`config.mk`:
```
export PLATFORM = asap7
export DESIGN_NAME = video_output
export DESIGN_NICKNAME = d
export VERILOG_FILES = /design/src/rtl/video_output.sv
export SDC_FILE = /design/constraint.sdc
export NUM_CORES = 1
export LEC_CHECK = 0
export BUFFER_PORTS_ARGS = -buffer_cell BUFx2_ASAP7_75t_R
export CORE_MARGIN = 1
export CORE_UTILIZATION = 50
export CORNER = TC
export DETAILED_ROUTE_END_ITERATION = 6
export PLACE_DENSITY = 0.77
export RECOVER_POWER = 50
export REMOVE_ABC_BUFFERS = 1
export SETUP_SLACK_MARGIN = 2.0
export SLEW_MARGIN = 20
export SYNTH_ARGS = -nofsm -noshare
export SYNTH_HDL_FRONTEND = slang
export SYNTH_SLANG_ARGS = --single-unit
```
`constraint.sdc`:
```
# times in ps, capacitances in fF
create_clock -name clk_pix -period 291 [get_ports clk_pix]
set_clock_uncertainty 5 [all_clocks]
set_input_delay 29.1 -clock clk_pix [delete_from_list [all_inputs] [get_ports clk_pix]]
set_output_delay 29.1 -clock clk_pix [all_outputs]
set_load 1 [all_outputs]
```
`src/rtl/video_output.sv`:
```
// rtl/video_output.sv - timing delay line, colour blanking, test patterns and frame tracking for VGA output
module video_output #(
  parameter int COLOR_W         = 4,
  parameter int LATENCY         = 2,
  parameter int H_ACTIVE        = 640,
  parameter int V_ACTIVE        = 480,
  parameter bit SYNC_ACTIVE_LOW = 1'b1
) (
  input  logic                 clk_pix,
  input  logic                 resetn,
  input  logic                 hsync_in,
  input  logic                 vsync_in,
  input  logic                 active_in,
  input  logic [9:0]           x_in,
  input  logic [9:0]           y_in,
  input  logic [COLOR_W-1:0]   r_in,
  input  logic [COLOR_W-1:0]   g_in,
  input  logic [COLOR_W-1:0]   b_in,
  input  logic [3*COLOR_W-1:0] solid_in,
  input  logic [1:0]           mode_in,
  output logic [COLOR_W-1:0]   vga_r,
  output logic [COLOR_W-1:0]   vga_g,
  output logic [COLOR_W-1:0]   vga_b,
  output logic                 vga_hsync,
  output logic                 vga_vsync,
  output logic [1:0]           mode_active,
  output logic                 frame_start,
  output logic [15:0]          frame_count
);

  localparam logic SYNC_IDLE = SYNC_ACTIVE_LOW;
  localparam int   TW        = 23;
  localparam int   BAR_LEN   = H_ACTIVE / 8;
  localparam int   BAR_W     = (BAR_LEN > 1) ? $clog2(BAR_LEN) : 1;
  localparam logic [TW-1:0] TIMING_RST = {SYNC_IDLE, SYNC_IDLE, 1'b0, 20'd0};

  logic [TW-1:0] timing_in;
  logic [TW-1:0] timing_dl;
  logic          hsync_dl, vsync_dl, active_dl;
  logic [9:0]    x_dl, y_dl;

  assign timing_in = {hsync_in, vsync_in, active_in, x_in, y_in};
  assign {hsync_dl, vsync_dl, active_dl, x_dl, y_dl} = timing_dl;

  generate
    if (LATENCY == 0) begin : g_no_delay
      assign timing_dl = timing_in;
    end else begin : g_delay
      logic [TW-1:0] pipe_q [LATENCY];
      logic [TW-1:0] pipe_d [LATENCY];

      // shift the timing bundle one stage per pixel clock
      always_comb begin
        pipe_d[0] = timing_in;
        for (int i = 1; i < LATENCY; i++) begin
          pipe_d[i] = pipe_q[i-1];
        end
      end

      // delay stages reset to idle sync, inactive, origin coordinates
      always_ff @(posedge clk_pix or negedge resetn) begin
        if (!resetn) begin
          for (int i = 0; i < LATENCY; i++) pipe_q[i] <= TIMING_RST;
        end else begin
          for (int i = 0; i < LATENCY; i++) pipe_q[i] <= pipe_d[i];
        end
      end

      assign timing_dl = pipe_q[LATENCY-1];
    end
  endgenerate

  logic               vs_prev_q, vs_prev_d;
  logic [BAR_W-1:0]   bar_cnt_q, bar_cnt_d;
  logic [2:0]         bar_k_q, bar_k_d;
  logic [COLOR_W-1:0] r_q, r_d, g_q, g_d, b_q, b_d;
  logic               hsync_q, hsync_d, vsync_q, vsync_d;
  logic [1:0]         mode_q, mode_d;
  logic               fs_q, fs_d;
  logic [15:0]        fcnt_q, fcnt_d;
  logic               fs_det;
  logic [1:0]         mode_eff;
  logic               on_border;

  // frame start is the idle-to-asserted edge of the delayed vsync; the new mode applies on that same pixel
  always_comb begin
    fs_det    = (vsync_dl != SYNC_IDLE) && (vs_prev_q == SYNC_IDLE);
    mode_eff  = fs_det ? mode_in : mode_q;
    on_border = (x_dl == 10'd0) || (x_dl == 10'(H_ACTIVE - 1)) ||
                (y_dl == 10'd0) || (y_dl == 10'(V_ACTIVE - 1));
  end

  // bar counter runs only during active pixels; k saturates on the last (black) bar
  always_comb begin
    bar_cnt_d = bar_cnt_q;
    bar_k_d   = bar_k_q;
    if (!active_dl) begin
      bar_cnt_d = '0;
      bar_k_d   = 3'd0;
    end else if (bar_cnt_q == BAR_W'(BAR_LEN - 1)) begin
      bar_cnt_d = '0;
      if (bar_k_q != 3'd7) bar_k_d = bar_k_q + 3'd1;
    end else begin
      bar_cnt_d = bar_cnt_q + BAR_W'(1);
    end
  end

  // colour selection by mode, then blanking outside the active area
  always_comb begin
    r_d = r_in;
    g_d = g_in;
    b_d = b_in;
    case (mode_eff)
      2'd1: begin
        r_d = solid_in[3*COLOR_W-1:2*COLOR_W];
        g_d = solid_in[2*COLOR_W-1:COLOR_W];
        b_d = solid_in[COLOR_W-1:0];
      end
      2'd2: begin
        r_d = {COLOR_W{~bar_k_q[1]}};
        g_d = {COLOR_W{~bar_k_q[2]}};
        b_d = {COLOR_W{~bar_k_q[0]}};
      end
      2'd3: begin
        if (on_border) begin
          r_d = {COLOR_W{1'b1}};
          g_d = {COLOR_W{1'b1}};
          b_d = {COLOR_W{1'b1}};
        end
      end
      default: ;
    endcase
    if (!active_dl) begin
      r_d = '0;
      g_d = '0;
      b_d = '0;
    end
  end

  // sync pass-through and frame bookkeeping for the output register
  always_comb begin
    hsync_d   = hsync_dl;
    vsync_d   = vsync_dl;
    vs_prev_d = vsync_dl;
    mode_d    = mode_eff;
    fs_d      = fs_det;
    fcnt_d    = fs_det ? fcnt_q + 16'd1 : fcnt_q;
  end

  // single output register stage plus bar and edge-detect state
  always_ff @(posedge clk_pix or negedge resetn) begin
    if (!resetn) begin
      r_q       <= '0;
      g_q       <= '0;
      b_q       <= '0;
      hsync_q   <= SYNC_IDLE;
      vsync_q   <= SYNC_IDLE;
      vs_prev_q <= SYNC_IDLE;
      mode_q    <= 2'd0;
      fs_q      <= 1'b0;
      fcnt_q    <= 16'd0;
      bar_cnt_q <= '0;
      bar_k_q   <= 3'd0;
    end else begin
      r_q       <= r_d;
      g_q       <= g_d;
      b_q       <= b_d;
      hsync_q   <= hsync_d;
      vsync_q   <= vsync_d;
      vs_prev_q <= vs_prev_d;
      mode_q    <= mode_d;
      fs_q      <= fs_d;
      fcnt_q    <= fcnt_d;
      bar_cnt_q <= bar_cnt_d;
      bar_k_q   <= bar_k_d;
    end
  end

  assign vga_r       = r_q;
  assign vga_g       = g_q;
  assign vga_b       = b_q;
  assign vga_hsync   = hsync_q;
  assign vga_vsync   = vsync_q;
  assign mode_active = mode_q;
  assign frame_start = fs_q;
  assign frame_count = fcnt_q;

endmodule

```
Word level (Yosys, flattened, before mapping)
Cells that the tools add are included.
{"block": "op_classes", "reduce_logical": 7, "n_addsub": 3, "muxes": 15, "bitwise_logic": 4, "n_eq_ne": 9}
{"cell": "one-hot mux 4 bit (3 select lines)", "n": 3}
{"cell": "2-to-1 mux 4 bit", "n": 6}
{"cell": "logical NOT 10 bit", "n": 2}
{"cell": "adder 16 x 1 -> 16 bit, second input constant", "n": 1}
{"cell": "2-to-1 mux 7 bit", "n": 2}
{"cell": "equality test 10 bit, second input constant", "n": 1}
{"cell": "equality test 10 x 9 -> 1 bit, second input constant", "n": 1}
{"cell": "2-to-1 mux 3 bit", "n": 3}
{"cell": "adder 7 x 1 -> 7 bit, second input constant", "n": 1}
{"cell": "equality test 7 bit, second input constant", "n": 1}
{"cell": "equality test 2 bit, second input constant", "n": 2}
{"cell": "!= test 2 x 1 -> 1 bit, second input constant", "n": 2}
{"cell": "inverter 1 bit", "n": 4}
{"cell": "adder 3 x 1 -> 3 bit, second input constant", "n": 1}
{"cell": "logical OR 1 bit", "n": 3}
{"cell": "!= test 3 bit, second input constant", "n": 1}
{"cell": "equality test 2 x 1 -> 1 bit, second input constant", "n": 1}
{"cell": "2-to-1 mux 2 bit", "n": 1}
{"cell": "AND reduction 2 bit", "n": 1}
{"cell": "logical AND 1 bit", "n": 1}
{"block": "totals", "in_bits": 51, "ff_bits": 89}

Logic depth before layout (Yosys ltp)
Gate-level depths: netlist of the first run.
{"block": "depth", "depth_word": 7, "mapped_depth": 7, "depth_no_buf": 5}

Worst setup path before layout of the first run
No wires, ideal clock.
{"block": "synth_timing", "path_type": "flip-flop to flip-flop", "startpoint": "register fcnt_q[4] (netlist: frame_count[4])", "endpoint": "register fcnt_q[15] (netlist: frame_count[15])", "setup_ps": 24.6, "t_required_ps": 261.4, "synth_period_minus_slack_ps": 326.5, "t_arrival_ps": 296.8, "stages_incl_launch_ff": 7, "slack_ps": -35.5, "path_cell_list": "DFFASRHQNx1 -> OR4x1 -> OR5x1 -> OR5x1 -> BUFx3 -> OR4x1 -> XNOR2x1"}
{"block": "synth_via", "elab_chain_cells": 1}
{"element": "from (decl)", "line_no": "80", "text": "logic [15:0] fcnt_q, fcnt_d;"}
{"element": "from (signal assigned)", "line_no": "173", "text": "fcnt_q <= fcnt_d;"}
{"element": "adder 16 x 1 -> 16 bit", "line_no": "147", "text": "fcnt_d = fs_det ? fcnt_q + 16'd1 : fcnt_q;"}
No other way between the ends.
A chain may end at the register's enable or synchronous reset.

Worst setup path in the final report of the first run
{"block": "layout_timing", "startpoint": "register fcnt_q[5] (netlist: frame_count[5])", "endpoint": "register fcnt_q[15] (netlist: frame_count[15])"}
Same word-level chain as after synthesis.

==> results of run 1 <==
==> stage by stage <==
stage | total power [mW] | setup slack, ps | hold slack [ps]
final | 0.6827 | -14.97 | 13.39
after global routing | 0.7070 | -22.86 | 7.365
after CTS | 0.6783 | -14.70 | 11.19
after detailed placement | 0.4770 | -15.18 | 29.60
after global placement | 0.4750 | -6.782 | 29.51
after floorplan | 0.4175 | -39.48 | -2.568
==> layout make-up <==
type                    instances  area, µm²  share of cell area
flip-flops and latches         89      33.74              0.4433
inverters                      66      2.931             0.03851
well taps                      76      2.216             0.02912
repair buffers                212      15.73              0.2067
clock buffers                   9     0.6561            0.008621
tie cells                      89      3.893             0.05115
clock inverters                 7     0.6707            0.008812
multi-input cells             157      16.27              0.2138
==> logic make-up (layout without fill, tap and decap cells) <==
logic type,Yosys count,in the layout
flops,89,89
buf+inv,75,294
compound gates,72,72
simple gates,69,69
xor+xnor,16,16
other cells,1,89
==> per-layer routing <==
| layer | part of all wire | track usage | routed length [µm] | vias up |
|---|---|---|---|---|
| M1 | - | - | - | 1574 |
| M2 | 0.30 | 0.1853 | 349 | 2194 |
| M3 | 0.55 | 0.2325 | 651 | 263 |
| M4 | 0.082 | 0.02090 | 97 | 70 |
| M5 | 0.071 | 0.04844 | 84 | 0 |
| M6 | 0 | 0 | 0 | 0 |
| M7 | 0 | 0 | 0 | - |
==> worst max-delay path by stage <==
stage                               from               to  slack (ps)
after floorplan            timing_dl[21]  frame_count[15]         -39
after global placement    frame_count[5]  frame_count[15]          -7
after detailed placement  frame_count[5]  frame_count[15]         -15
after CTS                 frame_count[5]  frame_count[15]         -15
after global routing      frame_count[5]  frame_count[15]         -23
final                     frame_count[5]  frame_count[15]         -15
==> critical path, cell delays in order, from the launching register on <==
cell and delay, ps:
DFFASRHQNx1 70, OR4x1 40, OR5x1 48, OR5x1 59
OR4x1 49, XNOR2x1 16
==> flip-flops by register name, summed over array words and instances, names as in the netlist, 2 cells and up <==
register	count
vga_g	4
timing_dl	23
frame_count	16
mode_active	2
vga_r	4
vga_b	4
bar_k_q	3
g_delay.pipe_d	23
bar_cnt_q	7
==> power by group through the flow <==
| stage | clock (mW) | sequential (mW) | combinational [mW] |
|---|---|---|---|
| final | 0.179 | 0.316 | 0.188 |
| after global routing | 0.191 | 0.318 | 0.198 |
| after CTS | 0.179 | 0.316 | 0.183 |
| after detailed placement | 0 | 0.326 | 0.151 |
| after global placement | 0 | 0.325 | 0.150 |
| after floorplan | 0 | 0.326 | 0.0916 |
==> repair_timing <==
item,4_1_cts,5_1_grt
gates resized for setup,1,2
endpoints found under the setup margin,17,18
endpoints found under the hold margin,82,0
pin swaps,6,1
setup buffers,3,1
hold buffers,109,0
==> cells in the final DEF, fill, tap and decap left out, types with 2 or more instances in the layout <==
cell	n
DFFASRHQNx1	89
INVx6	2
XNOR2x2	14
OAI21x1	4
INVx1	64
AOI21x1	2
INVx4	3
OR4x1	12
AND4x1	8
BUFx3	19
OA211x2	17
AND3x1	4
OR5x1	2
BUFx2	202
TIEHIx1	89
OA21x2	5
AND2x2	7
AO21x1	41
NOR2x1	7
INVx3	2
AND3x2	2
OR3x1	20
NAND2x1	5
==> run summary, run 1 <==
The run finished, with violations left. The final reports fail on setup timing. The count of warnings emitted by yosys is 1. The share of Yosys cell area claimed by the top area cell type came out at 0.6293. Setup repair after global routing could not meet its margin everywhere. Fill cells in the final layout number 519. The number of DRC violations after detailed-routing iteration 0 came out at 81. The minimum clock period after layout is 306.0 ps. The residual overflow from global routing came out at 0.

The worst hold path startpoint is g_in[2]. The floorplan core area is 105.8 µm². The half-perimeter wire length of the detailed placement result is 750 µm.

The clock tree from TritonCTS is built. The most common cell in the synthesized netlist is DFFASRHQNx1. The overall die area came out at 152.6 µm².

The peak clock frequency supported by timing is 3.268 GHz. The data required time at the worst endpoint is 335 ps. The initial cell density of the core came out at 0.5066. The via-per-instance ratio came out at 5.817.

The share of the clock period used by the worst path is 1.051. The maximum VDD drop came out at 4.207 mV. By area, the combinational part of the netlist is dominated by compound AO/OA/AOI/OAI gates. In the synthesized netlist the async set-or-reset flop fraction comes to 1.000. The number of hold violations in the final report was 0. The deepest clock path buffer count came out at 2. The total count of max-transition violations in the final report came out at 0. Summed over all cells, the static leakage comes to 50.80 nW. The tree is rooted in a BUFx2.

The width of the die came out at 12.35 µm. The final-stage net count came out at 675. The path with the worst hold slack has its endpoint at vga_g[2]. The relative slew slack is 0.3876. The proportion of total power due to net switching is 0.3417. The initialized floorplan defines 38 standard-cell rows. The final route contains 4101 vias. The data arrival time at the worst-slack endpoint is 350 ps. In the final layout, the share of cells above drive strength 1 is 0.4436.

Setup violations remaining at the end of the flow were counted as 6. Of the total synthesized cell area, the portion taken by XOR and XNOR cells is 0.04814. Across all register-to-register paths, the minimum setup slack is -15 ps. The gate count of the mapped netlist came out at 322. Summing all non-filler instances in the final layout gives an area of 76.11 µm². The final antenna-violating net count came out at 0.

The type of destination of the critical path is a flop. For this run, design rule violations remaining after detail routing come to 0. The count of clock tree sinks is 89. The clock latency on the worst-skew pair came out at 70 ps. The final setup slack of the worst path came out at -14.97 ps. Of the total power, combinational logic draws 0.275.

The simple-gate area share of the yosys netlist is 0.1191. Averaged over all synthesized cells, the footprint is 0.1665 µm². The path class of the tightest hold or removal check is input port to flop. The maximum fanout encountered on the critical timing path is 4. In this run the tool buffered the top-level ports with 83 buffer cells. The global placement routability congestion came out at 0.5151. Counting tap cells, the placed design contains a total of 576 instances. The endpoint identified for the worst register-to-register timing path is frame_count[15]. The share of the synthesized area in compound gates (AO/OA/AOI/OAI) was 0.1346. The final total negative setup slack is -48.45 ps.

For this run, the share of the core covered by cells in the final layout is 0.7192. Across the run, the number of max-cap violations was 0. The startpoint identified for the worst register-to-register timing path is frame_count[5].

The worst setup path is launched from a flop. The overall die height is 12.35 µm. At the pin with the least slew margin, the transition time is 196.0 ps. For this design the top-level I/O count stands at 84.

The post-placement cell area is 66.54 µm². Power spread over the standard cell area amounts to 8970 mW/mm². The number of search-and-repair iterations in the first detailed-routing pass came out at 4.

Counting instances, the worst hold path has a depth of 4. The number of storage elements in the synthesis netlist came out at 89. The post-synthesis share of cell area spent on full adders, half adders and majority gates came out at 0. The share of power burned in the clock network came out at 0.262.

The first-pass GRT wire length is 1.926 mm. The most frequently used flop master after synthesis is DFFASRHQNx1. The pin count of the biggest net entering global routing is 43. The area growth from synthesis to layout is 41.96%.

The clock slew seen by the registers of the worst setup and hold paths is 50 ps. The depth of the CTS H-tree is 3. Summed over all instances, the cell type with the most area after synthesis is DFFASRHQNx1. The number of global-route vias before repair is 4185.

The distinct cell type count of the synthesized netlist came out at 28. The internal power consumption is 0.4494 mW. The analysis attributes to net switching a power of 0.2333 mW. The sequential area share after synthesis is 0.6293. The wire length per cell after detailed routing is 1.677 µm. Counting cells, the worst reg-to-reg path comes to 5. Yosys attributes the largest share of cell area to DFFASRHQNx1 (63%), AO21x1 (6.7%), INVx1 (5.2%).

Across every metal layer, demand over resource in global routing totals 0.1001. The final routed wirelength across all metal layers is 1.182 mm. After synthesis the cells add up to 53.61 µm². By startpoint and endpoint, the worst setup path is classified as flop to flop. The commonest cells after synthesis are DFFASRHQNx1 (89), INVx1 (64), AO21x1 (41), OR3x1 (20), OA211x2 (17). The antenna cell count came out at 0. The total CTS buffers is 9. For this run, the number of standard cells in the final layout without fillers is 705. The share of total power dissipated in sequential elements is 0.463.
(Power assumes the default switching activity.)
==> inputs of run 2 (changes only) <==
- BUFFER_PORTS_ARGS: -buffer_cell BUFx2_ASAP7_75t_R -> unset
- CORE_UTILIZATION: 50 -> 56
- DONT_BUFFER_PORTS: unset -> 1
==> run 2 against run 1 <==
Effect of this change:
- the run ends with slew limit, setup timing unresolved
- non-clock buffer count down 46
- sequential share of layout area grew 1.7 points
- clock-buffer cell count is 2 higher
- register-to-register slack worse by 2 ps
- design area shrank 3.6%
- critical endpoint unchanged
==> run summary, run 2 (same netlist as run 1, synthesis figures left out) <==
The run finished, with violations left. The checks that failed: slew limit, setup timing. The switching component of the power is 0.2284 mW (-2.1%). The share of power burned in the clock network came out at 0.295 (+0.033).

The overall die area came out at 138.9 µm² (-9.0%). The root buffer cell chosen for the clock tree is BUFx2. The area growth from synthesis to layout came out at 36.82%. The global placement routability congestion is 0.5450 (+5.8%). The clock latency on the worst-skew pair came out at 70 ps (about the same). The share of power burned in registers came out at 0.460 (-0.003).

The category of the critical setup timing path is flop to flop. The number of hold violations in the final report came out at 0 (unchanged). The share of power burned in combinational logic came out at 0.245 (-0.030). The final antenna-violating net count was 0 (unchanged).

The depth of the CTS H-tree is 3 (unchanged). The filler cell count is 381 (-27%). The relative slew slack came to -0.2046 (-0.5922). TritonCTS built the clock tree. The number of violations of the max-capacitance limit is 0 (unchanged).

The library cells used most frequently in the layout, excluding fill and tap cells, are BUFx2 (153), DFFASRHQNx1 (89), TIEHIx1 (89). The final non-filler cell area came out at 73.35 µm² (-3.6%). The half-perimeter wire length of the detailed placement result came out at 692.9 µm (-7.6%).

The count of clock tree sinks came to 89 (unchanged). The floorplan core area is 91.85 µm² (-13%). The overall die height came to 11.78 µm (-4.6%). The first-pass GRT wire length came out at 1.675 mm (-13%). The number of global-route vias before repair is 3707 (-11%). The setup violation total in the final timing report is 6 (unchanged).

The internal power consumption came out at 0.4594 mW (+2.2%). Walking the worst path, the cells encountered are OR4x1 -> OR5x1 -> OR5x1 -> OR4x1 -> XNOR2x1. The wire length per cell after detailed routing is 1.729 µm (+3.1%). The number of search-and-repair iterations in the first detailed-routing pass is 4 (unchanged). The peak clock frequency supported by timing came out at 3.251 GHz (-0.54%). The share of the clock period used by the worst path is 1.057 (+0.005703).

Leaving out fill and tap cells, the most frequent cell in the layout is BUFx2. The minimum clock period after layout came out at 307.6 ps (+1.660 ps). The slowest stage of the critical path is the DFFASRHQNx1 cell. The total count of max-transition violations in the final report came out at 90 (+90).

The actual slew at the worst max-slew pin came to 385.5 ps (+189.5 ps). The residual overflow from global routing was 0 (unchanged). The final routed wirelength across all metal layers was 1.129 mm (-4.5%).

The proportion of total power due to net switching is 0.3320 (-0.009627). The maximum fanout encountered on the critical timing path is 4 (unchanged). Setup repair after global routing could not meet its margin everywhere. The startpoint type of the worst setup path is a flop. The type of destination of the critical path is a flop. The fraction of layout cells with a size suffix above 1 came out at 0.3979 (-0.04562).

The overall global routing resource usage is 0.09553 (-0.004567). The count of buffers inserted at the top-level ports is 0 (-100%). The number of top-level pins was 84 (unchanged).

The leakage power summed over all cells came out at 47.38 nW (-6.7%). The width of the die came out at 11.78 µm (-4.6%). The maximum VDD drop came to 3.942 mV (-6.3%). The register-to-register setup slack came out at -17 ps (-2 ps). The type of the worst min-delay path is input port to flop. The final-stage net count is 629 (-6.8%).

The deepest clock path buffer count came out at 2 (unchanged). The peak per-stage delay on the critical path was 70 ps (about the same). The clock slew seen by the registers of the worst setup and hold paths came out at 45 ps (-4 ps). The antenna cell count is 0 (unchanged).

The final total negative setup slack came out at -65.36 ps (-16.90 ps). The final setup slack of the worst path is -16.63 ps (-1.660 ps). The via-per-instance ratio was 6.093 (+4.8%). The pin count of the biggest net entering global routing came out at 90 (+110%). The number of standard-cell rows in the floorplan is 35 (-7.9%).

The data arrival time at the worst-slack endpoint came out at 354 ps (+4 ps). The post-route core utilization is 0.7986 (+0.07937). The total DRC errors in the routed layout came out at 0 (unchanged).

The power per standard cell area is 9377 mW/mm² (+4.5%). The initial cell density of the core is 0.5837 (+0.07704). The number of DRC violations after detailed-routing iteration 0 came out at 84 (+3.7%). The data required time at the worst endpoint is 337 ps (+2 ps). The detailed-route via count came out at 3979 (-3.0%).

The post-placement cell area came out at 60.42 µm² (-9.2%). The total CTS buffers came out at 9 (unchanged).
run 2: layout make-up:
type,instances,area [µm²],area share
Inverter,66,2.931,0.03995
Timing Repair Buffer,166,12.50,0.1703
Clock inverter,5,0.9623,0.01312
Multi-Input combinational cell,157,16.26,0.2216
Sequential cell,89,33.74,0.4599
Clock buffer,11,1.035,0.01411
Tap cell,70,2.041,0.02783
Tie cell,89,3.893,0.05307
run 2: power by group through the flow:
stage                     sequential [mW]  clock, mW  combinational (mW)
after detailed placement            0.326          0               0.116
after global routing                0.318      0.214               0.176
after global placement              0.326          0               0.115
final                               0.317      0.203               0.168
after floorplan                     0.326          0              0.0916
after CTS                           0.316      0.202               0.153
run 2: final timing paths:
| path | cells after the start | from | to |
|---|---|---|---|
| setup / recovery | 5 | frame_count[4] | frame_count[15] |
| hold / removal | 3 | solid_in[8] | vga_r[0] |
| setup reg to reg | 5 | frame_count[4] | frame_count[15] |
| hold reg to reg | 1 | g_delay.pipe_d[0] | timing_dl[0] |
| max in group asynchronous | 4 | resetn | g_delay.pipe_d[21] |
| min in group asynchronous | 4 | resetn | frame_count[13] |
run 2: stage by stage:
stage | power [mW] | hold WS, ps | cells | setup slack [ps]
finish | 0.6878 | 10.33 | 653 | -16.63
global route | 0.7083 | 5.109 | 653 | -21.38
CTS | 0.6712 | -21.34 | 609 | -16.83
detailed placement | 0.4421 | 3.847 | 489 | -16.74
global placement | 0.4404 | 3.792 | 489 | -10.10
floorplan | 0.4175 | -2.568 | 401 | -39.48
run 2: critical path: cells and delay by family, from the launching register on:
family           cells  cell delay (ps)
AND/OR/NAND/NOR      4              200
flip-flops           1               70
XOR/XNOR             1               16
run 2: timing repair:
action / 4_1_cts / 5_1_grt
hold buffers: 102 / 43
setup buffers: 2 / 1
pin swaps: 7 / 2
endpoints found under the hold margin: 124 / 26
setup endpoints to repair: 6 / 18
run 2: routing by layer:
| layer | up-vias | track usage | wire length, µm |
|---|---|---|---|
| M1 | 1481 | - | - |
| M2 | 2120 | 0.1748 | 314 |
| M3 | 323 | 0.2242 | 635 |
| M4 | 55 | 0.03198 | 132 |
| M5 | 0 | 0.03369 | 47 |
| M6 | 0 | 0 | 0 |
| M7 | - | 0 | 0 |
==> inputs of run 3 (changes only) <==
- PLACE_DENSITY: 0.77 -> unset
- PLACE_DENSITY_LB_ADDON: unset -> 0.05
- RECOVER_POWER: 50 -> unset
==> run 3 against run 2 <==
Effect of this change:
- the flow finishes with violations (setup timing)
- setup slack better by 4.0 ps
- clock-buffer cell count down 1
- core utilization down 0.62 points
- global-route usage down 0.24 points
- worst hold slack worse by 3.7 ps
- critical endpoint unchanged
- highest routed layer unchanged
==> run summary, run 3 (same netlist as run 1, synthesis figures left out) <==
The deepest clock path buffer count came out at 2 (unchanged). The number of top-level pins came out at 84 (unchanged). The final setup slack of the worst path came out at -12.68 ps (+3.954 ps).

The clock slew seen by the registers of the worst setup and hold paths is 46 ps (about the same). The overall die height came out at 11.78 µm (unchanged). The leakage power summed over all cells came out at 46.83 nW (-1.2%). Relative to the synthesized area, the layout overhead comes to 35.76%. The path class of the tightest hold or removal check is input port to flop.

The data arrival time at the worst-slack endpoint came to 351 ps (-3 ps). The library cell used most frequently in the layout, excluding fill and tap cells, is BUFx2. The combined area of the multi-input logic cells came out at 16.24 µm² (about the same).

The setup violation total in the final timing report is 6 (unchanged). The clock latency on the worst-skew pair came out at 70 ps (about the same). The number of DRC violations after detailed-routing iteration 0 came out at 143 (+70%). The cell sitting at the root of the clock tree is a BUFx2. The number of search-and-repair iterations in the first detailed-routing pass came to 3 (-1). The M3 wire length came out at 614 µm (-3.3%). The via-per-instance ratio came out at 6.160 (+1.1%).

The overall global routing resource usage is 0.09315 (-0.002377). The total DRC errors in the routed layout came to 0 (unchanged). The critical path is of the flop to flop type.

The number of hold violations in the final report was 0 (unchanged). The power per standard cell area came to 9075 mW/mm² (-3.2%). The total CTS buffers came out at 9 (unchanged). The number of global-route vias before repair is 3630 (-2.1%). The share of the clock period used by the worst path came to 1.044 (-0.01359).

The first-pass GRT wire length came out at 1.647 mm (-1.7%). The worst hold slack across all endpoints came out at 6.592 ps (-3.735 ps). The depth of the CTS H-tree is 3 (unchanged). The antenna cell count came out at 0 (unchanged).

The maximum fanout encountered on the critical timing path came out at 4 (unchanged). The total count of max-transition violations in the final report is 0 (-100%). The run finished, with violations left.

The sequential cell area is 33.74 µm² (unchanged). The wire length per cell after detailed routing came out at 1.749 µm (+1.2%). Setup repair after global routing could not meet its margin everywhere.

The final-stage net count is 625 (-0.64%). The detailed-route via count is 3998 (+0.48%). The final reports fail on setup timing. The worst setup path is captured at a flop.

The pin count of the biggest net entering global routing is 90 (unchanged). The worst setup path is launched from a flop. The actual slew at the worst max-slew pin was 134.9 ps (-250.5 ps).

The final standard cell count with taps included and fillers excluded is 649 (-0.61%). The floorplan core area is 91.85 µm² (unchanged). In the layout the commonest cells are BUFx2 (152), DFFASRHQNx1 (89), TIEHIx1 (89). The peak clock frequency supported by timing came out at 3.293 GHz (+1.3%). The global placement routability congestion is 0.5380 (-1.3%). The width of the die is 11.78 µm (unchanged).

The instance count after placement with tap cells included came out at 488 (-0.20%). The minimum clock period after layout came out at 303.7 ps (-3.955 ps). The final antenna-violating net count is 0 (unchanged). The overall die area is 138.9 µm² (unchanged). The maximum VDD drop was 3.174 mV (-19%). The count of clock tree sinks is 89 (unchanged). The worst setup timing slack at the placement stage came out at -12.05 ps (+4.690 ps). The residual overflow from global routing came out at 0 (unchanged). The number of violations of the max-capacitance limit is 0 (unchanged). The final routed wirelength across all metal layers came out at 1.135 mm (+0.53%). The initial cell density of the core came out at 0.5837 (unchanged). TritonCTS built the clock tree. The half-perimeter wire length of the detailed placement result is 672.3 µm (-3.0%). The relative slew slack came to 0.5784 (+0.7830).

The fraction of layout cells with a size suffix above 1 came to 0.3921 (-0.005886). The filler cell count came to 389 (+2.1%). In this run the top signal layer used is M5.

The sum of routed wire segments on M2 came out at 332 µm (+5.7%). The count of buffers inserted at the top-level ports is 0 (unchanged). The number of standard-cell rows in the floorplan came out at 35 (unchanged). The M4 layer wire length in the routed design came out at 130 µm (-1.5%). The data required time at the worst endpoint is 339 ps (about the same).
==> run 3: path summary, 6_finish.rpt <==
path                                       to  cells past startpoint         startpoint  slack, ps
max                           frame_count[15]                      5     frame_count[4]        -13
min                            mode_active[1]                      3         mode_in[1]          7
max reg2reg                   frame_count[15]                      5     frame_count[4]        -13
min reg2reg                      timing_dl[7]                      1  g_delay.pipe_d[7]         31
max in group asynchronous  g_delay.pipe_d[21]                      4             resetn        189
min in group asynchronous     frame_count[15]                      4             resetn          7
==> run 3: metrics by stage <==
| stage | power, mW | util | instance area, µm² | setup TNS, ps |
|---|---|---|---|---|
| 3_3_place_gp | 0.4404 | 0.6568 | 60.33 | -27.41 |
| 2_1_floorplan | 0.4175 | - | 56.75 | -138.4 |
| 3_5_place_dp | 0.4413 | 0.6568 | 60.33 | -38.10 |
| 6_report | 0.6605 | 0.7924 | 72.78 | -55.12 |
| 4_1_cts | 0.6455 | 0.7568 | 69.52 | -53.26 |
| 5_1_grt | 0.6802 | 0.7924 | 72.78 | -97.59 |
==> run 3: power breakdown <==
group	total (mW)	internal (mW)	leakage [nW]	switching (mW)
clock network	0.183	0.0478	1.44	0.135
logic	0.160	0.0826	30.3	0.0779
registers	0.317	0.301	15.0	0.0161
==> run 3: per-layer routing <==
layer,GRT usage,vias to the layer above
M7,0,-
M6,0,0
M5,0.03700,0
M4,0.03314,56
M3,0.1987,255
M2,0.1896,2214
M1,-,1473
==> run 3: timing repair <==
item	CTS	global route
pin swaps	6	0
setup buffers	0	1
endpoints found under the setup margin	6	18
endpoints found under the hold margin	124	27
hold buffers	102	42
==> run 3: layout make-up <==
class	count	area share
clock inverters	6	0.01122
well taps	70	0.02804
flip-flops and latches	89	0.4635
tie cells	89	0.05349
repair buffers	162	0.1703
multi-input cells	157	0.2232
clock buffers	10	0.01002
inverters	66	0.04026
==> run 3: worst max-delay path, stage by stage, from the launching register on <==
cell         delay, ps
DFFASRHQNx1         70
OR4x1               40
OR5x1               49
OR5x1               60
OR4x1               50
XNOR2x1             14
